<file path="src/rtl/sumres_pkg.sv">
// sumres_pkg: shared types and constants for the sumres sequencing stage
package sumres_pkg;
  typedef enum logic [2:0] {LOAD_A, LOAD_B, LOAD_C, WAIT, OUT} state_t;
  localparam int W_DEF = 4;
  localparam int COUT0 = 0;
  localparam int COUT1 = 1;
  localparam int CFOUT0 = 2;
  localparam int CFOUT1 = 3;
  localparam int CNT_W = 4;
endpackage

</file>
<file path="src/rtl/sumres_seq.sv">
// sumres_seq: loads A/B/C over a valid/ready stream, lets the adder settle, then
// presents the captured sum and carries downstream over a valid/ready handshake
module sumres_seq
  import sumres_pkg::*;
#(
  parameter int W = W_DEF,
  parameter int SETTLE = 1
) (
  input  logic         clk,
  input  logic         rst,
  input  logic         clr,
  input  logic         in_valid,
  output logic         in_ready,
  input  logic [W-1:0] in_data,
  input  logic         in_sub,
  output logic [W-1:0] a_o,
  output logic [W-1:0] b_o,
  output logic [W-1:0] c_o,
  output logic         sub_o,
  input  logic [W+1:0] s_i,
  input  logic [1:0]   cout_i,
  input  logic [1:0]   cfout_i,
  output logic         res_valid,
  input  logic         res_ready,
  output logic [W+1:0] res_data,
  output logic [3:0]   res_flags,
  output logic         res_sub,
  output logic [7:0]   res_cnt
);
  state_t state_q;
  logic [CNT_W-1:0] cnt_q;
  logic [W-1:0] a_q, b_q, c_q;
  logic sub_q, res_sub_q;
  logic [W+1:0] res_data_q;
  logic [3:0] res_flags_q;
  logic [7:0] res_cnt_q;
  logic take;
  assign in_ready = (state_q == LOAD_A) || (state_q == LOAD_B) || (state_q == LOAD_C);
  assign res_valid = state_q == OUT;
  assign take = in_valid && in_ready;
  assign a_o = a_q;
  assign b_o = b_q;
  assign c_o = c_q;
  assign sub_o = sub_q;
  assign res_data = res_data_q;
  assign res_flags = res_flags_q;
  assign res_sub = res_sub_q;
  assign res_cnt = res_cnt_q;
  always_ff @(posedge clk or posedge rst) begin
    if (rst) begin
      state_q <= LOAD_A;
      cnt_q <= '0;
      a_q <= '0;
      b_q <= '0;
      c_q <= '0;
      sub_q <= 1'b0;
      res_data_q <= '0;
      res_flags_q <= '0;
      res_sub_q <= 1'b0;
      res_cnt_q <= '0;
    end else if (clr) begin
      state_q <= LOAD_A;
      cnt_q <= '0;
    end else begin
      case (state_q)
        LOAD_A: if (take) begin
          a_q <= in_data;
          sub_q <= in_sub;
          state_q <= LOAD_B;
        end
        LOAD_B: if (take) begin
          b_q <= in_data;
          state_q <= LOAD_C;
        end
        LOAD_C: if (take) begin
          c_q <= in_data;
          cnt_q <= CNT_W'(SETTLE);
          state_q <= WAIT;
        end
        WAIT: begin
          cnt_q <= cnt_q - 1'b1;
          if (cnt_q == 1) begin
            res_data_q <= s_i;
            res_flags_q <= {cfout_i, cout_i};
            res_sub_q <= sub_q;
            state_q <= OUT;
          end
        end
        OUT: if (res_ready) begin
          res_cnt_q <= res_cnt_q + 1'b1;
          state_q <= LOAD_A;
        end
        default: state_q <= LOAD_A;
      endcase
    end
  end
endmodule

</file>
<file path="config.mk">
export PLATFORM = ihp-sg13g2
export DESIGN_NAME = sumres_seq
export DESIGN_NICKNAME = d
export VERILOG_FILES = /design/src/rtl/sumres_pkg.sv /design/src/rtl/sumres_seq.sv
export SDC_FILE = /design/constraint.sdc
export NUM_CORES = 1
export LEC_CHECK = 0
export ABC_CLOCK_PERIOD_IN_PS = 2000
export BUFFER_PORTS_ARGS = -buffer_cell sg13g2_buf_1
export CORE_MARGIN = 35
export CORE_UTILIZATION = 56
export CTS_BUF_LIST = sg13g2_buf_4 sg13g2_buf_8 sg13g2_buf_16
export CTS_CLUSTER_SIZE = 7
export DETAILED_ROUTE_END_ITERATION = 8
export HOLD_SLACK_MARGIN = 0.05
export MAX_ROUTING_LAYER = Metal4
export PLACE_DENSITY = 0.86
export SYNTH_ARGS = -nofsm -noshare
export SYNTH_HDL_FRONTEND = slang
export SYNTH_SLANG_ARGS = --single-unit
</file>
<file path="constraint.sdc">
create_clock -name clk -period 2 [get_ports clk]
set_input_delay 0.2 -clock clk [delete_from_list [all_inputs] [get_ports clk]]
set_output_delay 0.2 -clock clk [all_outputs]
set_load 0.01 [all_outputs]
</file>
==> run summary, run 1 <==
================================================================================
Combined flip-flop and latch cell area                                1910 sq um
Reg2reg start                                                         state_q[2]
XOR/XNOR Fraction of Synth Area                                            3.66%
Area fraction in compound gates after synthesis                            3.20%
Fmax                                                                     749 MHz
RePlAce Congestion                                                         0.689
Worst voltage drop across the vdd grid                                   2.18 mV
Detailed-routed wire length on Metal3                                    2640 um
Result of the run                                                      completed
Crit path setup slack, layout                                             664 ps
Worst setup path start                                                state_q[2]
Synthesized netlist net count                                                151
Vias in the first global route                                              1281
HP Class                                                                  in2reg
Average vias per placed instance                                            6.02
Total of fill cells in the finished design                                   236
Clk slew on worst S/H paths                                                40 ps
Hold path startpoint                                                         clr
Number of hold violations in the final report                                  0
Skew final                                                               7.88 ps
Total negative setup slack                                                  0 ps
CP Data Required Time                                                    2100 ps
Final Max Tran Viols                                                           0
DR pass1 iterations                                                            4
Metal2 wire length                                                       3520 um
Proportion of netlist area held by the largest area contributor            60.1%
Actual transition at the worst max-transition pin                         395 ps
Average footprint of a synthesized cell                               24.3 sq um
Total wire length after detailed routing                                 6210 um
Worst-path cell chain                                               nand3b_1 > nor2_2 > and2_2 > buf_1 > mux2_1
Final std cells w/o fill                                                     198
Stage delay of the slowest cell on the critical path                      250 ps
Final antenna-violating net count                                              0
Multiplexer area fraction after synthesis                                  13.8%
R2r endpoint                                                         res_data[2]
Share of the yosys chip area belonging to registers                        60.1%
Number of failing setup endpoints in the final timing report                   0
Unrepaired setup endpoints after global routing                            false
Netlist cell types                                                            27
# rows                                                                        19
Worst setup EP type                                                         flop
Tap cell instance count                                                        0
Leakage power                                                             133 nW
Ratio of final minimum period to clock period                              66.8%
Combinational family with the most area after synthesis             multiplexers
Root cell of the clock tree                                         sg13g2_buf_4
Critical path endpoint                                               res_data[2]
Die Area                                                             21100 sq um
Routed wire length per instance                                          31.3 um
Synth Instances                                                              131
Power density cells                                                  469 nW/um^2
DRC violation total after the first TritonRoute iteration                     57
Synthesis-stage register bit count                                            39
Worst slack at placement                                                  679 ps
Total via count after detailed routing                                      1191
Biggest area consumer among synthesized cells                       sg13g2_dfrbpq_1
Total of warnings raised by yosys                                              1
Number of buffer cells added on primary ports                                 53
Total Nets Final                                                             219
Post-CTS Resized                                                               0
Number of sinks handled by clock tree synthesis                               39
Path depth of the worst reg2reg path                                           5
Clock network latency to the later pin of the worst-skew pair             220 ps
Slowest cell on the critical path                                   sg13g2_dfrbpq_1
Max FO, Critical Path                                                          8
Classification of the worst setup path                                   reg2reg
Wire length of the first global-routing pass                             9300 um
Final min period                                                         1340 ps
Multi-input combinational cell area                                   1090 sq um
Core Box Area                                                         5380 sq um
Num CTS Buffers                                                                9
Max-fanout violation count                                                     0
Cell count after placement                                                   188
Die Height                                                                145 um
Worst reg2reg setup slack                                                 660 ps
Max-slew headroom at the worst pin                                         84.3%
Largest buffer count on any clock path                                         2
Post-synthesis to final-layout area growth                                 13.6%
Top cells by area, synth                                            sg13g2_dfrbpq_1, sg13g2_mux2_1, sg13g2_nor4_2
Total routing usage reported by global routing                             5.63%
Number of antenna violations at the first check in global routing              0
Post-Syn Area                                                         3180 sq um
Proportion of layout cells with a drive suffix above 1                     9.09%
Hold-fix buffers, CTS                                                          0
Worst setup SP type                                                         flop
# DRC                                                                          0
Max H-tree Level                                                               3
Pin count of the biggest net entering global routing                           9
Starting density of the core                                               59.1%
Setup repair bufs after CTS                                                    0
Detailed Place HPWL                                                      5220 um
Diode insertion count for antenna repair                                       0
Sum of Metal4 wire segment lengths after detailed routing                  50 um
Clock tree from TritonCTS                                                  built
Horiz. Die Dim                                                            145 um
Number of top-level pins                                                      54
Gr ovfl total                                                                  0
Worst EP arrival                                                         1430 ps
Max-capacitance violation count                                                0
Simple-gate share of the synthesized area                                  13.6%
================================================================================
cell families after synthesis:
| family | after synthesis |
|---|---|
| xor+xnor | 8 |
| flops | 39 |
| compound gates | 11 |
| mux | 24 |
| simple gates | 39 |
| buf+inv | 10 |
placed cells by master, fill, tap and decap left out, drive strengths merged:
cell type / netlist / routed
nand2: 6 / 6
nor3: 5 / 5
nor2b: 1 / 1
mux2: 24 / 24
buf: 5 / 71
nand3b: 4 / 4
a21oi: 7 / 7
xnor2: 7 / 7
nand3: 4 / 4
nand2b: 4 / 4
a22oi: 1 / 1
and2: 2 / 2
nand4: 2 / 2
xor2: 1 / 1
nor4: 5 / 5
dfrbpq: 39 / 39
and3: 1 / 1
inv: 5 / 6
o21ai: 3 / 3
or2: 3 / 3
nor2: 2 / 2
critical path, delay by kind of cell (launching register included):
family | cells | cell delay, ps
AND/OR/NAND/NOR | 3 | 550
flip-flops | 1 | 250
buffers and inverters | 1 | 210
multiplexers | 1 | 210
layout make-up:
class                   count  share of cell area (%)
clock inverters             1                   0.151
flip-flops and latches     39                    52.9
multi-input cells          82                    30.1
repair buffers             62                    12.5
inverters                   5                   0.754
clock buffers               9                    3.62
flip-flops by register name (all words and copies together), names as in the netlist:
signal     count
sub_o          1
res_cnt        8
res_sub        1
c_o            4
res_data       6
res_flags      4
b_o            4
a_o            4
state_q        3
cnt_q          4
synthesized netlist by cell type:
cell type and count:
sg13g2_and2_1 1, sg13g2_nand3b_1 4, sg13g2_nand3_1 4, sg13g2_mux2_1 23
sg13g2_nand4_1 2, sg13g2_or2_2 1, sg13g2_buf_4 1, sg13g2_a22oi_1 1
sg13g2_a21oi_1 7, sg13g2_buf_8 2, sg13g2_nor2b_1 1, sg13g2_nor2_1 1
sg13g2_nor4_2 5, sg13g2_nor2_2 1, sg13g2_mux2_2 1, sg13g2_xnor2_1 7
sg13g2_inv_1 5, sg13g2_and3_1 1, sg13g2_o21ai_1 3, sg13g2_dfrbpq_1 39
sg13g2_nor3_1 5, sg13g2_buf_16 2, sg13g2_or2_1 2, sg13g2_nand2_1 6
sg13g2_xor2_1 1, sg13g2_and2_2 1, sg13g2_nand2b_1 4
stage by stage:
stage	instance area (sq um)	total power [mW]	hold slack, ps	utilization [%]
after floorplan	3180	1.31	283	-
after global placement	3470	1.38	270	64.6
after detailed placement	3470	1.39	283	64.6
after CTS	3610	1.71	125	67.1
after global routing	3610	1.75	124	67.1
final	3610	1.69	132	67.1
worst min-delay path by stage:
stage                     slack (ps)          to  depth (start not counted)
after global routing             120  state_q[2]                          2
after global placement           270  res_cnt[7]                          1
after CTS                        130  state_q[2]                          2
final                            130  state_q[2]                          2
after detailed placement         280  res_cnt[3]                          1
after floorplan                  280    cnt_q[3]                          1
where the power goes:
| part | internal [mW] | switching [mW] |
|---|---|---|
| Clock | 0.166 | 0.162 |
| Sequential | 1.17 | 0.0293 |
| Combinational | 0.0811 | 0.0889 |
| Total | 1.41 | 0.281 |
per-layer routing:
metal	GRT usage, %	vias to the layer above	part of all wire (%)
Metal4	0	0	0.81
Metal2	10.3	549	57
Metal1	-	631	-
Metal5	-	-	0
Metal3	6.41	11	43
Power figures use the tool's default switching activity.
==> run 2, diff against run 1 <==
ABC_CLOCK_PERIOD_IN_PS = 1140   (was 2000)
CORE_UTILIZATION = 47   (was 56)
PLACE_DENSITY = 0.77   (was 0.86)
clock period = 1.14 ns   (was 2 ns; I/O delays follow)
==> run summary, run 2 (synthesis gave the netlist of run 1 again) <==
================================================================================
Worst-path cell chain                                               buf_1 > inv_1 > nor4_2 > mux2_1
DRC violation total after the first TritonRoute iteration                     59
Switching Share                                                            16.7%
Area of all placed cells without fillers                              3700 sq um
Wire length of the first global-routing pass                             9710 um
Tap cell instance count                                                        0
Clock network power share                                                  19.4%
Instance area after placement                                         3570 sq um
Max-capacitance violation count                                                0
Fmax                                                                     934 MHz
Number of sinks handled by clock tree synthesis                               39
Crit path setup slack, layout                                            69.0 ps
Final Max Tran Viols                                                           0
Detailed Place HPWL                                                      5520 um
Power density cells                                                  806 nW/um^2
Number of hold violations in the final report                                  0
Number of failing setup endpoints in the final timing report                   0
CP Data Required Time                                                    1250 ps
Hold-fix buffers, CTS                                                          0
Diode insertion count for antenna repair                                       0
Final min period                                                         1070 ps
Number of flip-flops in the largest register                                   8
Most common cell after layout, fill and taps aside                  sg13g2_buf_1
Proportion of layout cells with a drive suffix above 1                     10.1%
Gr ovfl total                                                                  0
Root cell of the clock tree                                         sg13g2_buf_4
# DRC                                                                          0
HP Class                                                                  in2reg
Max H-tree Level                                                               3
Actual transition at the worst max-transition pin                         317 ps
DR pass1 iterations                                                            4
Final design utilization                                                   56.8%
Final antenna-violating net count                                              0
Total wire length after detailed routing                                 6450 um
Core Box Area                                                         6520 sq um
Slowest cell on the critical path                                   sg13g2_nor4_2
Clock network latency to the later pin of the worst-skew pair             230 ps
Ratio of final minimum period to clock period                              93.9%
Classification of the worst setup path                                   reg2reg
Max-slew headroom at the worst pin                                         87.4%
Post-CTS Resized                                                               0
Total routing usage reported by global routing                             5.34%
Number of antenna violations at the first check in global routing              0
Number of buffer cells added on primary ports                                 53
Worst voltage drop across the vdd grid                                   5.18 mV
Most frequent cells in the layout                                   sg13g2_buf_1, sg13g2_dfrbpq_1, sg13g2_mux2_1
Max FO, Critical Path                                                          6
Pin count of the biggest net entering global routing                           9
Number of top-level pins                                                      54
Setup repair bufs after CTS                                                    0
Worst setup EP type                                                         flop
Worst slack at placement                                                 77.0 ps
Die Area                                                             23200 sq um
Leakage power                                                             197 nW
Worst hold margin                                                        80.2 ps
Vias in the first global route                                              1325
Clk slew on worst S/H paths                                                40 ps
Result of the run                                                      completed
Part of the total power dissipated in combinational logic                  10.0%
Stage delay of the slowest cell on the critical path                      260 ps
Largest buffer count on any clock path                                         2
# rows                                                                        21
Num CTS Buffers                                                                9
Post-synthesis to final-layout area growth                                 16.6%
Max-fanout violation count                                                     0
Worst EP arrival                                                         1180 ps
Unrepaired setup endpoints after global routing                            false
Starting density of the core                                               48.8%
Internal Dissipation                                                     2.49 mW
RePlAce Congestion                                                         0.694
Power dissipated by switching net loads                                 0.498 mW
Horiz. Die Dim                                                            152 um
Skew final                                                               5.24 ps
Total negative setup slack                                                  0 ps
Relative contribution of sequential cells to total power                   70.6%
Clock tree from TritonCTS                                                  built
Total Nets Final                                                             229
Worst setup SP type                                                         flop
Routed wire length per instance                                          31.0 um
Die Height                                                                152 um
Average vias per placed instance                                            5.96
Total via count after detailed routing                                      1240
================================================================================
## run 2: cell count changes in the layout (fill, tap and decap cells not counted)
cell          delta
sg13g2_buf_1     +7
sg13g2_buf_2     +2
sg13g2_buf_8     +1
## run 2: path summary, 6_finish.rpt
check	cells after the start	startpoint	end	slack, ps
hold reg to reg	1	res_cnt[7]	res_cnt[7]	290
min in group asynchronous	2	rst	res_data[4]	190
setup / recovery	4	state_q[1]	c_o[3]	70
max in group asynchronous	4	rst	a_o[0]	610
setup reg to reg	4	state_q[1]	c_o[3]	70
hold / removal	2	s_i[5]	res_data[5]	80
## run 2: stage by stage
step           instances  total power, mW
6_report             208             2.98
5_1_grt              208             3.09
2_1_floorplan        131             2.29
3_5_place_dp         198             2.44
4_1_cts              208             3.01
3_3_place_gp         198             2.42
## run 2: power by group through the flow
| stage | logic, mW | clock network (mW) | registers [mW] |
|---|---|---|---|
| 6_report | 0.299 | 0.578 | 2.11 |
| 5_1_grt | 0.328 | 0.643 | 2.12 |
| 4_1_cts | 0.311 | 0.594 | 2.11 |
| 3_5_place_dp | 0.309 | 0 | 2.13 |
| 3_3_place_gp | 0.305 | 0 | 2.12 |
| 2_1_floorplan | 0.149 | 0 | 2.14 |
## run 2: metal layers
metal | GRT usage, % | wire [um] | vias to the layer above
Metal1 | - | - | 645
Metal2 | 9.97 | 3600 | 579
Metal3 | 5.89 | 2800 | 16
Metal4 | 0 | 54 | 0
Metal5 | - | 0 | -
## run 2: final cells by class
class                      count  area (sq um)
inverter                       5          27.2
timing repair buffer          72           543
clock inverter                 1          5.44
clock buffer                   9           131
fill                         338          2810
multi-input combinational     82          1090
sequential                    39          1910
## run 2: critical path: cells and delay by family (launching register included)
family / cells / cell delay (ps)
buf+inv: 2 / 230
flops: 1 / 230
mux: 1 / 230
simple gates: 1 / 260
==> run 3, diff against run 2 <==
--- a/config.mk
+++ b/config.mk
@@ -20 +20,2 @@
 export SYNTH_SLANG_ARGS = --single-unit
+export TNS_END_PERCENT = 10
==> constraint.sdc (replaced) <==
create_clock -name clk -period 1.14 [get_ports clk]
set_input_delay 0.228 -clock clk [delete_from_list [all_inputs] [get_ports clk]]
set_output_delay 0.228 -clock clk [all_outputs]
set_load 0.01 [all_outputs]
==> run summary, run 3 (synthesis gave the netlist of run 1 again) <==
==================================================================================
Classification of the worst setup path                                     reg2reg
Max-slew headroom at the worst pin                                           88.4%
Cell count after placement                                                     196
Worst EP arrival                                                           1160 ps
Metal4 global-route usage                                                       0%
Detailed Place HPWL                                                        5370 um
Actual transition at the worst max-transition pin                           290 ps
Number of flip-flops in the largest register                                     8
# DRC                                                                            0
Power density cells                                                    806 nW/um^2
Max-fanout violation count                                                       0
Wire length of the first global-routing pass                               9530 um
Total wire length after detailed routing                                   6460 um
Routed wire length per instance                                            31.3 um
Total Nets Final                                                               227
Clk slew on worst S/H paths                                                  40 ps
Final std cells w/o fill                                                       206
Average vias per placed instance                                              5.80
Ratio of final minimum period to clock period                                92.8%
Clock network latency to the later pin of the worst-skew pair               220 ps
Slowest cell on the critical path                                     sg13g2_dfrbpq_1
Relative contribution of sequential cells to total power                     70.6%
Largest buffer count on any clock path                                           2
Stage delay of the slowest cell on the critical path                        230 ps
RePlAce Congestion                                                           0.681
Switching Share                                                              16.6%
Most frequent cells in the layout                                     sg13g2_buf_1, sg13g2_dfrbpq_1, sg13g2_mux2_1
Metal3 track utilization from global routing                                 5.63%
Fmax                                                                       946 MHz
Number of hold violations in the final report                                    0
Max FO, Critical Path                                                            8
Total via count after detailed routing                                        1195
Horiz. Die Dim                                                              152 um
Number of top-level pins                                                        54
Worst-path cell chain                                                 inv_1 > nor4_2 > and2_2 > buf_8 > mux2_2
Metal2 Track Usage GR                                                        10.2%
Core Box Area                                                           6520 sq um
Final Max Tran Viols                                                             0
DRC violation total after the first TritonRoute iteration                       53
Skew final                                                                 4.15 ps
Leakage power                                                               194 nW
Post-synthesis to final-layout area growth                                   16.4%
Diode insertion count for antenna repair                                         0
Final min period                                                           1060 ps
Number of failing setup endpoints in the final timing report                     0
Final antenna-violating net count                                                0
Worst voltage drop across the vdd grid                                     5.77 mV
Root cell of the clock tree                                           sg13g2_buf_4
CP Data Required Time                                                      1250 ps
Number of sinks handled by clock tree synthesis                                 39
Gr ovfl total                                                                    0
HP Class                                                                    in2reg
Global route hottest layer                                                  Metal2
Clock network power share                                                    19.5%
Max-capacitance violation count                                                  0
Internal Dissipation                                                       2.49 mW
Num CTS Buffers                                                                  9
Die Area                                                               23200 sq um
Worst setup SP type                                                           flop
Clock tree from TritonCTS                                                    built
Most common cell after layout, fill and taps aside                    sg13g2_buf_1
DR pass1 iterations                                                              4
Tap cell instance count                                                          0
Hold-fix buffers, CTS                                                            0
Proportion of layout cells with a drive suffix above 1                       11.7%
Total negative setup slack                                                    0 ps
Pin count of the biggest net entering global routing                             9
Total routing usage reported by global routing                               5.31%
Number of buffer cells added on primary ports                                   53
Number of antenna violations at the first check in global routing                0
Post-CTS Resized                                                                 0
Result of the run                                                        completed
Die Height                                                                  152 um
Worst path bufs/invs                                                             2
Max H-tree Level                                                                 3
Family of cells with the greatest summed delay on the critical path   simple AND/OR/NAND/NOR gates
Starting density of the core                                                 48.8%
Worst setup EP type                                                           flop
Vias in the first global route                                                1308
Setup repair bufs after CTS                                                      0
Unrepaired setup endpoints after global routing                               true
Power dissipated by switching net loads                                   0.496 mW
# rows                                                                          21
Part of the total power dissipated in combinational logic                     9.9%
==================================================================================
==> run 3: cell types whose count changed in the layout (fill, tap and decap cells not counted), sizes merged <==
cell and change:
buf -2
==> run 3: per-layer routing <==
layer | part of all wire [%] | routed length, um
Metal2 | 56 | 3610
Metal3 | 43 | 2750
Metal4 | 1.4 | 92
Metal5 | 0 | 0
==> run 3: per-stage QoR <==
step	util (%)	cell area [sq um]	power (mW)	setup slack, ps	hold slack (ps)
6_report	56.8	3700	2.98	82.5	193
5_1_grt	56.8	3700	3.09	-5.80	163
4_1_cts	56.6	3690	3.01	4.64	182
3_5_place_dp	54.5	3550	2.43	-23.0	275
3_3_place_gp	54.5	3550	2.42	55.2	272
2_1_floorplan	-	3180	2.29	25.5	283
==> run 3: final timing paths <==
path                            startpoint          end  slack [ps]  depth (start not counted)
worst max-delay path              cnt_q[0]  res_data[4]          80                          5
worst min-delay path                s_i[1]  res_data[1]         190                          2
worst max register to register    cnt_q[0]  res_data[4]          80                          5
worst min register to register  res_cnt[7]   res_cnt[7]         280                          1
max in group asynchronous              rst       b_o[1]         540                          3
min in group asynchronous              rst  res_data[4]         310                          2
==> run 3: layout make-up <==
cell class,count,area [sq um]
fillers,351,2820
clock buffers,9,131
flip-flops and latches,39,1910
multi-input cells,82,1090
repair buffers,70,528
clock inverters,1,5.44
inverters,5,27.2
==> run 3: power by group through the flow <==
stage | logic, mW | clock network, mW | registers [mW]
final | 0.296 | 0.582 | 2.10
after global routing | 0.325 | 0.648 | 2.12
after CTS | 0.307 | 0.600 | 2.10
after detailed placement | 0.305 | 0 | 2.13
after global placement | 0.300 | 0 | 2.12
after floorplan | 0.149 | 0 | 2.14
